File: src/rtl/ternary_mm_host_driver_if.sv
// Host-side stream bundle for ternary_mm_host_driver: start/busy control,
// operand beat input stream and 16-bit result output stream.
interface ternary_mm_host_driver_if;
    logic        start;
    logic        busy;
    logic        in_valid;
    logic        in_ready;
    logic [7:0]  in_weights;
    logic [7:0]  in_act;
    logic        res_valid;
    logic        res_ready;
    logic [15:0] res_data;
    logic        res_last;

    modport master (
        output start, in_valid, in_weights, in_act, res_ready,
        input  busy, in_ready, res_valid, res_data, res_last
    );

    modport slave (
        input  start, in_valid, in_weights, in_act, res_ready,
        output busy, in_ready, res_valid, res_data, res_last
    );
endinterface

File: src/rtl/ternary_mm_host_driver.sv
// Host-side initiator for one 1.58-bit matmul tile: clear, stream, drain, collect, emit.
// Optional stall counter built only when TERNARY_MM_HOST_DRIVER_PERF_EN is defined.
//   state   | meaning
//   IDLE    | waiting for start
//   CLEAR   | one cycle of tile_rst_n=0
//   STREAM  | accepting K_STEPS operand beats onto the tile pins
//   DRAIN   | DRAIN_CYCLES zero-input cycles while the tile finishes
//   COLLECT | sampling OUT_BYTES result bytes from tile_uo_out
//   EMIT    | presenting result words on the res stream
module ternary_mm_host_driver #(
    parameter int K_STEPS      = 4,
    parameter int DRAIN_CYCLES = 2,
    parameter int OUT_BYTES    = 8
) (
    input  logic                       clk,
    input  logic                       rst,
    ternary_mm_host_driver_if.slave    host,
    output logic [7:0]                 tile_ui_in,
    output logic [7:0]                 tile_uio_in,
    input  logic [7:0]                 tile_uo_out,
    output logic                       tile_ena,
    output logic                       tile_rst_n,
    output logic [15:0]                stall_cycles
);
    localparam int BEAT_W  = $clog2(K_STEPS + 1);
    localparam int BYTE_W  = $clog2(OUT_BYTES + 1);
    localparam int DRAIN_W = $clog2(DRAIN_CYCLES + 1);
    localparam int WORDS   = OUT_BYTES / 2;

    typedef enum logic [2:0] {
        S_IDLE, S_CLEAR, S_STREAM, S_DRAIN, S_COLLECT, S_EMIT
    } state_t;

    state_t              state_q, state_d;
    logic [BEAT_W-1:0]   beat_cnt_q, beat_cnt_d;
    logic [BYTE_W-1:0]   byte_cnt_q, byte_cnt_d;
    logic [DRAIN_W-1:0]  drain_cnt_q, drain_cnt_d;
    logic [7:0]          byte_buf_q [OUT_BYTES];
    logic [7:0]          byte_buf_d [OUT_BYTES];
    logic                busy_q, busy_d;
    logic                in_ready_q, in_ready_d;
    logic                res_valid_q, res_valid_d;
    logic                res_last_q, res_last_d;
    logic [15:0]         res_data_q, res_data_d;
    logic [7:0]          tile_ui_q, tile_ui_d;
    logic [7:0]          tile_uio_q, tile_uio_d;
    logic                tile_ena_q, tile_ena_d;
    logic                tile_rst_n_q, tile_rst_n_d;

    always_comb begin
        state_d      = state_q;
        beat_cnt_d   = beat_cnt_q;
        byte_cnt_d   = byte_cnt_q;
        drain_cnt_d  = drain_cnt_q;
        byte_buf_d   = byte_buf_q;
        tile_ui_d    = '0;
        tile_uio_d   = '0;
        res_data_d   = res_data_q;

        case (state_q)
            S_IDLE: begin
                if (host.start) begin
                    state_d    = S_CLEAR;
                    beat_cnt_d = '0;
                    byte_cnt_d = '0;
                end
            end
            S_CLEAR: state_d = S_STREAM;
            S_STREAM: begin
                if (host.in_valid && in_ready_q) begin
                    tile_ui_d  = host.in_weights;
                    tile_uio_d = host.in_act;
                    beat_cnt_d = beat_cnt_q + 1'b1;
                    if (beat_cnt_q == BEAT_W'(K_STEPS - 1)) begin
                        state_d     = S_DRAIN;
                        drain_cnt_d = DRAIN_W'(DRAIN_CYCLES - 1);
                    end
                end
            end
            S_DRAIN: begin
                if (drain_cnt_q == '0) begin
                    state_d    = S_COLLECT;
                    byte_cnt_d = '0;
                end else begin
                    drain_cnt_d = drain_cnt_q - 1'b1;
                end
            end
            S_COLLECT: begin
                for (int i = 0; i < OUT_BYTES; i++) begin
                    if (byte_cnt_q == BYTE_W'(i)) byte_buf_d[i] = tile_uo_out;
                end
                // byte counter is reused as the word index once emitting
                if (byte_cnt_q == BYTE_W'(OUT_BYTES - 1)) begin
                    state_d    = S_EMIT;
                    byte_cnt_d = '0;
                end else begin
                    byte_cnt_d = byte_cnt_q + 1'b1;
                end
            end
            S_EMIT: begin
                if (res_valid_q && host.res_ready) begin
                    if (byte_cnt_q == BYTE_W'(WORDS - 1)) state_d = S_IDLE;
                    else byte_cnt_d = byte_cnt_q + 1'b1;
                end
            end
            default: state_d = S_IDLE;
        endcase

        busy_d       = (state_d != S_IDLE);
        in_ready_d   = (state_d == S_STREAM);
        tile_rst_n_d = (state_d != S_CLEAR);
        tile_ena_d   = 1'b1;
        res_valid_d  = (state_d == S_EMIT);
        res_last_d   = (state_d == S_EMIT) && (byte_cnt_d == BYTE_W'(WORDS - 1));
        if (state_d == S_EMIT) begin
            for (int j = 0; j < WORDS; j++) begin
                if (byte_cnt_d == BYTE_W'(j))
                    res_data_d = {byte_buf_d[2*j+1], byte_buf_d[2*j]};
            end
        end
    end

    always_ff @(posedge clk) begin
        if (rst) begin
            state_q      <= S_IDLE;
            beat_cnt_q   <= '0;
            byte_cnt_q   <= '0;
            drain_cnt_q  <= '0;
            for (int i = 0; i < OUT_BYTES; i++) byte_buf_q[i] <= '0;
            busy_q       <= 1'b0;
            in_ready_q   <= 1'b0;
            res_valid_q  <= 1'b0;
            res_last_q   <= 1'b0;
            res_data_q   <= '0;
            tile_ui_q    <= '0;
            tile_uio_q   <= '0;
            tile_ena_q   <= 1'b0;
            tile_rst_n_q <= 1'b0;
        end else begin
            state_q      <= state_d;
            beat_cnt_q   <= beat_cnt_d;
            byte_cnt_q   <= byte_cnt_d;
            drain_cnt_q  <= drain_cnt_d;
            byte_buf_q   <= byte_buf_d;
            busy_q       <= busy_d;
            in_ready_q   <= in_ready_d;
            res_valid_q  <= res_valid_d;
            res_last_q   <= res_last_d;
            res_data_q   <= res_data_d;
            tile_ui_q    <= tile_ui_d;
            tile_uio_q   <= tile_uio_d;
            tile_ena_q   <= tile_ena_d;
            tile_rst_n_q <= tile_rst_n_d;
        end
    end

`ifdef TERNARY_MM_HOST_DRIVER_PERF_EN
    logic [15:0] stall_q, stall_d;

    always_comb begin
        stall_d = stall_q;
        if (state_q == S_IDLE && host.start) begin
            stall_d = '0;
        end else if (((state_q == S_STREAM && !host.in_valid) ||
                      (state_q == S_EMIT && res_valid_q && !host.res_ready)) &&
                     stall_q != 16'hFFFF) begin
            stall_d = stall_q + 16'd1;
        end
    end

    always_ff @(posedge clk) begin
        if (rst) stall_q <= '0;
        else     stall_q <= stall_d;
    end

    assign stall_cycles = stall_q;
`else
    assign stall_cycles = '0;
`endif

    assign host.busy      = busy_q;
    assign host.in_ready  = in_ready_q;
    assign host.res_valid = res_valid_q;
    assign host.res_data  = res_data_q;
    assign host.res_last  = res_last_q;
    assign tile_ui_in     = tile_ui_q;
    assign tile_uio_in    = tile_uio_q;
    assign tile_ena       = tile_ena_q;
    assign tile_rst_n     = tile_rst_n_q;
endmodule
File: src/flat_wrapper.sv
// flat-port wrapper written by rule: the top's interface ports become plain ports
module ternary_mm_host_driver_flat 
#(
    parameter int K_STEPS      = 4,
    parameter int DRAIN_CYCLES = 2,
    parameter int OUT_BYTES    = 8
)
  (clk, rst, tile_ui_in, tile_uio_in, tile_uo_out, tile_ena, tile_rst_n, stall_cycles, host_start, host_in_valid, host_in_weights, host_in_act, host_res_ready, host_busy, host_in_ready, host_res_valid, host_res_data, host_res_last);
  ternary_mm_host_driver_if host_i ();
  input  logic clk;
  input  logic rst;
  output logic [7:0] tile_ui_in;
  output logic [7:0] tile_uio_in;
  input  logic [7:0] tile_uo_out;
  output logic tile_ena;
  output logic tile_rst_n;
  output logic [15:0] stall_cycles;
  input wire logic [$bits(host_i.start)-1:0] host_start;
  input wire logic [$bits(host_i.in_valid)-1:0] host_in_valid;
  input wire logic [$bits(host_i.in_weights)-1:0] host_in_weights;
  input wire logic [$bits(host_i.in_act)-1:0] host_in_act;
  input wire logic [$bits(host_i.res_ready)-1:0] host_res_ready;
  output wire logic [$bits(host_i.busy)-1:0] host_busy;
  output wire logic [$bits(host_i.in_ready)-1:0] host_in_ready;
  output wire logic [$bits(host_i.res_valid)-1:0] host_res_valid;
  output wire logic [$bits(host_i.res_data)-1:0] host_res_data;
  output wire logic [$bits(host_i.res_last)-1:0] host_res_last;
  assign host_i.start = host_start;
  assign host_i.in_valid = host_in_valid;
  assign host_i.in_weights = host_in_weights;
  assign host_i.in_act = host_in_act;
  assign host_i.res_ready = host_res_ready;
  assign host_busy = host_i.busy;
  assign host_in_ready = host_i.in_ready;
  assign host_res_valid = host_i.res_valid;
  assign host_res_data = host_i.res_data;
  assign host_res_last = host_i.res_last;
  ternary_mm_host_driver #(.K_STEPS(K_STEPS), .DRAIN_CYCLES(DRAIN_CYCLES), .OUT_BYTES(OUT_BYTES)) u_core (.clk(clk), .rst(rst), .host(host_i), .tile_ui_in(tile_ui_in), .tile_uio_in(tile_uio_in), .tile_uo_out(tile_uo_out), .tile_ena(tile_ena), .tile_rst_n(tile_rst_n), .stall_cycles(stall_cycles));
endmodule
File: config.mk
export PLATFORM = asap7
export DESIGN_NAME = ternary_mm_host_driver_flat
export DESIGN_NICKNAME = d
export VERILOG_FILES = /design/src/rtl/ternary_mm_host_driver_if.sv /design/src/rtl/ternary_mm_host_driver.sv /design/src/flat_wrapper.sv
export SDC_FILE = /design/constraint.sdc
export NUM_CORES = 1
export LEC_CHECK = 0
export CORE_AREA = 1 1 12.1 12.3
export CORNER = WC
export CTS_CLUSTER_SIZE = 12
export DETAILED_ROUTE_END_ITERATION = 10
export DIE_AREA = 0 0 13.1 13.3
export DONT_BUFFER_PORTS = 1
export HOLD_SLACK_MARGIN = 10.0
export PLACE_DENSITY = 0.8
export SLEW_MARGIN = 20
export SYNTH_ARGS = -nofsm -noshare
export SYNTH_HDL_FRONTEND = slang
export SYNTH_SLANG_ARGS = --single-unit
File: constraint.sdc
# times in ps, capacitances in fF
create_clock -name clk -period 750 [get_ports clk]
set_input_delay 112.5 -clock clk [delete_from_list [all_inputs] [get_ports clk]]
set_output_delay 112.5 -clock clk [all_outputs]
set_load 2 [all_outputs]
Yosys cells after proc, flatten, opt, wreduce, memory -nomap -nowiden
Cells that the tools add are included.
{"block": "word_totals", "regBits": 114, "inputBits": 29, "word_cells": 99}
{"block": "classes", "addsub": 3, "n_eq_ne": 23, "muxes": 35, "n_bitwise": 2, "reduce_logical": 15}
{"operator": "two-way mux 16 bit", "count": 4}
{"operator": "two-way mux 64 bit", "count": 1}
{"operator": "two-way mux 8 bit", "count": 8}
{"operator": "two-way mux 3 bit", "count": 9}
{"operator": "two-way mux 4 bit", "count": 5}
{"operator": "case mux 3 bit (6 select lines)", "count": 1}
{"operator": "== test 4 x 2 -> 1 bit, second input constant", "count": 4}
{"operator": "== test 4 x 3 -> 1 bit, second input constant", "count": 4}
{"operator": "case mux 4 bit (4 select lines)", "count": 1}
{"operator": "== test 3 x 2 -> 1 bit, second input constant", "count": 4}
{"operator": "== test 3 bit, second input constant", "count": 3}
{"operator": "== test 4 x 1 -> 1 bit, second input constant", "count": 2}
{"operator": "zero test 4 bit", "count": 2}
{"operator": "two-way mux 2 bit", "count": 3}
{"operator": "case mux 3 bit (2 select lines)", "count": 1}
{"operator": "adder 4 x 1 -> 4 bit, second input constant", "count": 1}
{"operator": "inequality test 2 x 1 -> 1 bit, second input constant", "count": 2}
{"operator": "inequality test 2 bit, second input constant", "count": 2}
{"operator": "case mux 2 bit (2 select lines)", "count": 1}
{"operator": "AND reduction 4 bit", "count": 1}
{"operator": "nonzero test 2 bit", "count": 2}
{"operator": "nonzero test 4 bit", "count": 1}
{"operator": "adder 3 x 1 -> 3 bit, second input constant", "count": 1}
{"operator": "== test 3 x 1 -> 1 bit, second input constant", "count": 1}
{"operator": "11 further kinds", "count": 14}

Depth between registers and ports, before layout
{"block": "depth", "ltp_word": 9, "mapped_depth": 11, "mapped_depth_nobuf": 8}

Worst setup path after synthesis
Ideal clock, no wire load.
{"block": "synth_timing", "path_kind": "reg-to-reg", "from": "register u_core.state_q[2]", "to": "register u_core.res_data_q[15] (netlist: u_core.host.res_data[15])", "setup_ps": 28.9, "arrival_ps": 512.1, "required_time_ps": 721.1, "path_slack_ps": 209.0, "stages_incl_launch_ff": 12, "path_buffers": 3, "synth_period_minus_slack_ps": 541.0, "path_cell_list": "DFFHQNx1 -> BUFx6f -> INVx4 -> OR4x1 -> AO22x1 -> AO22x2 -> BUFx6f -> AND2x2 -> INVx2 -> AND4x2 -> BUFx3 -> AO222x2"}
{"block": "synth_between", "elab_chain_cells": 6, "word_cells_on_any_way": 27}
{"element": "start: declaration", "line": "ternary_mm_host_driver.sv:34", "rtl": "state_t state_q, state_d;"}
{"element": "start signal: assignment", "line": "ternary_mm_host_driver.sv:140", "rtl": "state_q <= state_d;"}
{"element": "== test 3 bit (tied with other cells)", "line": "ternary_mm_host_driver.sv:60", "rtl": "case (state_q)"}
{"element": "case mux 4 bit (4 select lines) / two-way mux 64 bit (equally long branches)", "line": "ternary_mm_host_driver.sv:60"}
{"element": "== test 4 x 1 -> 1 bit / two-way mux 16 bit (equally long branches)", "line": "ternary_mm_host_driver.sv:117", "rtl": "if (byte_cnt_d == BYTE_W'(j))"}
{"element": "two-way mux 16 bit (3 in series)", "line": "ternary_mm_host_driver.sv:117"}
{"element": "end signal: assignment", "line": "ternary_mm_host_driver.sv:149", "rtl": "res_data_q <= res_data_d;"}
{"element": "end: declaration", "line": "ternary_mm_host_driver.sv:44", "rtl": "logic [15:0] res_data_q, res_data_d;"}
Several ways; a longest one is shown, not always the timed one. The select of a mux whose other input is x is not followed.
A chain may end at the register's enable or synchronous reset.

Worst setup path after layout
{"block": "layout_timing", "from": "register u_core.state_q[2]", "to": "register u_core.res_data_q[14] (netlist: u_core.host.res_data[14])"}
The elaborated chain is that of the path after synthesis.

==> results by group <==
Power
  – Logic pwr share: 0.040
  – PD cells: 4231 nW/µm²
  – Sw Share: 0.2081
  – Design Power: 0.3444 mW
  – Internal power: 0.2716 mW
  – Leak Pwr: 1078 nW
  – Worst vdd ir: 3.403 mV
  – Clock share of power: 0.538
  – Seq pwr share: 0.421
  – Sw power: 0.07165 mW

Route
  – Initial DRC count: 102
  – Vias: 4992
  – Post-Route WL: 1442 µm
  – DRC Markers: 0
  – ANT nets after route: 0
  – Vias/cell: 7.495
  – Post-DR wirelength/cell: 2.165 µm
  – Initial DRT Pass Iterations: 3

Min path
  – HP Class: in2reg

Timing
  – Final Max Tran Viols: 0
  – Fin crit share: 0.8617
  – Max_slew headroom: 0.2656
  – FMAX: 1547 MHz
  – Hold Vio Cnt, Final: 0
  – Final setup vio count: 0
  – Setup_tns: 0 ps
  – Clock Skews: 8.643 ps
  – Minimum clock period: 646.3 ps
  – Worst Max-Slew Pin Slew: 235.0 ps
  – RSZ-0062 raised after global routing: false

Synth
  – Xor-xnor portion of the synthesized cell area: 0.008450
  – Distinct cell type count after synthesis: 38
  – Cell Area, Synth: 75.92 µm²
  – Synth area leaders: DFFHQNx1 (44%), NAND2x1 (7.7%), AND3x1 (6.5%)
  – Adder-Cell Fraction of Synth Area: 0
  – Synth Flop Type: DFFHQNx1
  – Synth top cells by count: DFFHQNx1 (114), NAND2x1 (67), BUFx2 (62), AND3x1 (56), INVx1 (52)
  – Ys async rst share: 0
  – Main combinational cell family by area after synthesis: simple AND/OR/NAND/NOR gates
  – Post-Syn Instances: 581
  – Synth warn: 1
  – Most frequent cell after synthesis: DFFHQNx1
  – Yosys top cell area share: 0.4379
  – Compound-Gate Fraction of Synth Area: 0.1776
  – Area leader, netlist: DFFHQNx1
  – Simple-gate share of the synthesized area: 0.2648
  – Sequential cell area fraction in the yosys report: 0.4379
  – Synth Register Bits: 114
  – Syn_area_per_cell: 0.1307 µm²

GRT
  – GRT Total Usage: 0.09993
  – Vias in the first global route: 4479
  – Largest net degree at the start of global routing: 57
  – Gr ovfl total: 0
  – First-pass GRT wire length: 2205 µm

Flow run
  – Max_cap viols: 0

Placed design
  – Gpl congestion: 0.5405
  – DPL Wire Length: 943.6 µm
  – Buffers on Ports: 0

Die
  – Die width: 13.10 µm
  – Num ports: 83
  – Core box area: 122.5 µm²
  – Cell Rows: 41
  – DIE AREA: 174.2 µm²
  – Initial Utilization: 0.6195
  – Die height: 13.30 µm

Layout
  – Nets: 600
  – # diodes: 0
  – FILL cells: 560
  – Layout cell share with drive strength beyond 1: 0.3185
  – Area Growth Syn to Fin: 7.221%

Clock network
  – Maximum clock path buffer count: 2
  – H-Tree Depth: 4
  – Clk sinks: 114
  – Post-CTS Setup Repair Bufs: 0
  – Worst-Skew Late Latency: 124 ps
  – TritonCTS clock tree: done
  – Clock slew at reported path FFs: 22 ps
  – Root buffer cell: BUFx4
  – CTS buffer count: 17

Critical path
  – Critical path capture point type: flip-flop
  – Critical Path Max Stage Delay: 132 ps
  – Worst EP arrival: 747 ps
  – Crit-path cells: INVx4, OR4x1, AO22x1, AO22x2, XNOR2x2, NAND2x1, AO32x1, AO222x2
  – Startpoint types: flip-flop
  – WS Path Type: reg2reg
  – Delay-heaviest family, CP: compound AO/OA/AOI/OAI gates
  – CP max-delay cell: DFFHQNx1
  – Worst Path Max Fanout: 20
  – Worst EP required: 850 ps
  – R2R Setup Slk: 104 ps
  – Worst Path Buf+Inv: 1

Outcome
  – Status: finished, final reports clean
==> cells in the final DEF, fill, tap and decap left out, drive strengths merged <==
cell / Yosys / routed
AND4: 4 / 4
OR4: 7 / 7
OR3: 6 / 6
AOI22: 2 / 2
AO211: 1 / 1
NAND2: 68 / 68
OR2: 35 / 35
XOR2: 1 / 1
AO21: 18 / 18
INV: 54 / 61
AO222: 14 / 14
XNOR2: 3 / 3
AO32: 20 / 20
AO33: 6 / 6
AND2: 18 / 18
OAI21: 1 / 1
OA21: 15 / 15
NOR2: 25 / 25
NAND3: 2 / 2
TIELO: 1 / 16
AND3: 57 / 57
DFFHQN: 114 / 114
OA211: 23 / 23
AOI21: 5 / 5
AOI221: 2 / 2
BUF: 74 / 55
OR5: 1 / 1
AND5: 1 / 1
AO22: 3 / 3
==> flip-flops by register name (all words and copies together) (netlist names) <==
register	cells
u_core.beat_cnt_q	3
u_core.byte_buf_q	64
u_core.byte_cnt_q	4
u_core.drain_cnt_q	2
u_core.host.busy	1
u_core.host.in_ready	1
u_core.host.res_data	16
u_core.host.res_last	1
u_core.host.res_valid	1
u_core.state_q	3
u_core.tile_ena	1
u_core.tile_rst_n	1
u_core.tile_ui_in	8
u_core.tile_uio_in	8
==> worst register-to-register path, stage delays in order (launching register included) <==
cell,delay (ps)
DFFHQNx1,132
INVx4,39
OR4x1,84
AO22x1,48
AO22x2,77
XNOR2x2,63
NAND2x1,77
AO32x1,68
AO222x2,39
==> final timing paths <==
path | startpoint | end | depth (start not counted)
max | u_core.state_q[2] | u_core.host.res_data[14] | 8
min | host_in_act[5] | u_core.tile_uio_in[5] | 2
max reg2reg | u_core.state_q[2] | u_core.host.res_data[14] | 8
min reg2reg | u_core.host.res_data[0] | u_core.host.res_data[0] | 1
==> metrics by stage <==
| stage | std cells | utilization | setup slack [ps] | hold WS [ps] | instance area (µm²) |
|---|---|---|---|---|---|
| 2_1_floorplan | 596 | - | 209.0 | 86.08 | 76.57 |
| 3_3_place_gp | 605 | 0.5964 | 126.7 | 90.64 | 73.09 |
| 3_5_place_dp | 605 | 0.5964 | 114.2 | 90.68 | 73.09 |
| 4_1_cts | 654 | 0.6559 | 111.3 | 13.06 | 80.38 |
| 5_1_grt | 666 | 0.6642 | 87.22 | 10.09 | 81.40 |
| 6_report | 666 | 0.6642 | 103.7 | 15.07 | 81.40 |
==> cells by family after synthesis <==
| family | after synthesis |
|---|---|
| AOI/OAI and AO/OA | 110 |
| xor gates and xnor gates | 4 |
| buffers and inverters | 128 |
| DFF | 114 |
| other | 1 |
| and+or+nand+nor | 224 |
==> repair_timing <==
item	in CTS	in global routing
hold endpoints to repair	32	10
setup endpoints to repair	0	0
resized for setup	0	0
hold buffers	17	10
==> layout make-up <==
cell class	count	area, µm²	share of cell area
clock buffers	25	5.438	0.06681
clock inverters	7	0.6124	0.007523
inverters	54	2.449	0.03009
multi-input cells	338	34.23	0.4206
flip-flops and latches	114	33.24	0.4084
well taps	82	2.391	0.02937
tie cells	16	0.6998	0.008598
repair buffers	30	2.333	0.02866
==> power groups by stage <==
| stage | Clock (mW) | Combinational, mW | Sequential (mW) |
|---|---|---|---|
| after CTS | 0.186 | 0.0131 | 0.145 |
| final | 0.185 | 0.0139 | 0.145 |
| after global routing | 0.191 | 0.0145 | 0.145 |
| after global placement | 0 | 0.0111 | 0.150 |
| after detailed placement | 0 | 0.0113 | 0.150 |
| after floorplan | 0 | 0.0142 | 0.149 |
==> per-layer routing <==
layer / share of wire / track usage / wire length (µm) / up-vias
M7: 0 / 0 / 0 / -
M6: 0 / 0 / 0 / 0
M5: 0.034 / 0.03406 / 49 / 0
M4: 0.15 / 0.04858 / 218 / 60
M3: 0.47 / 0.1866 / 672 / 358
M2: 0.35 / 0.2257 / 501 / 2649
M1: - / - / - / 1925
Note: power is estimated with default switching activity, not from simulation.
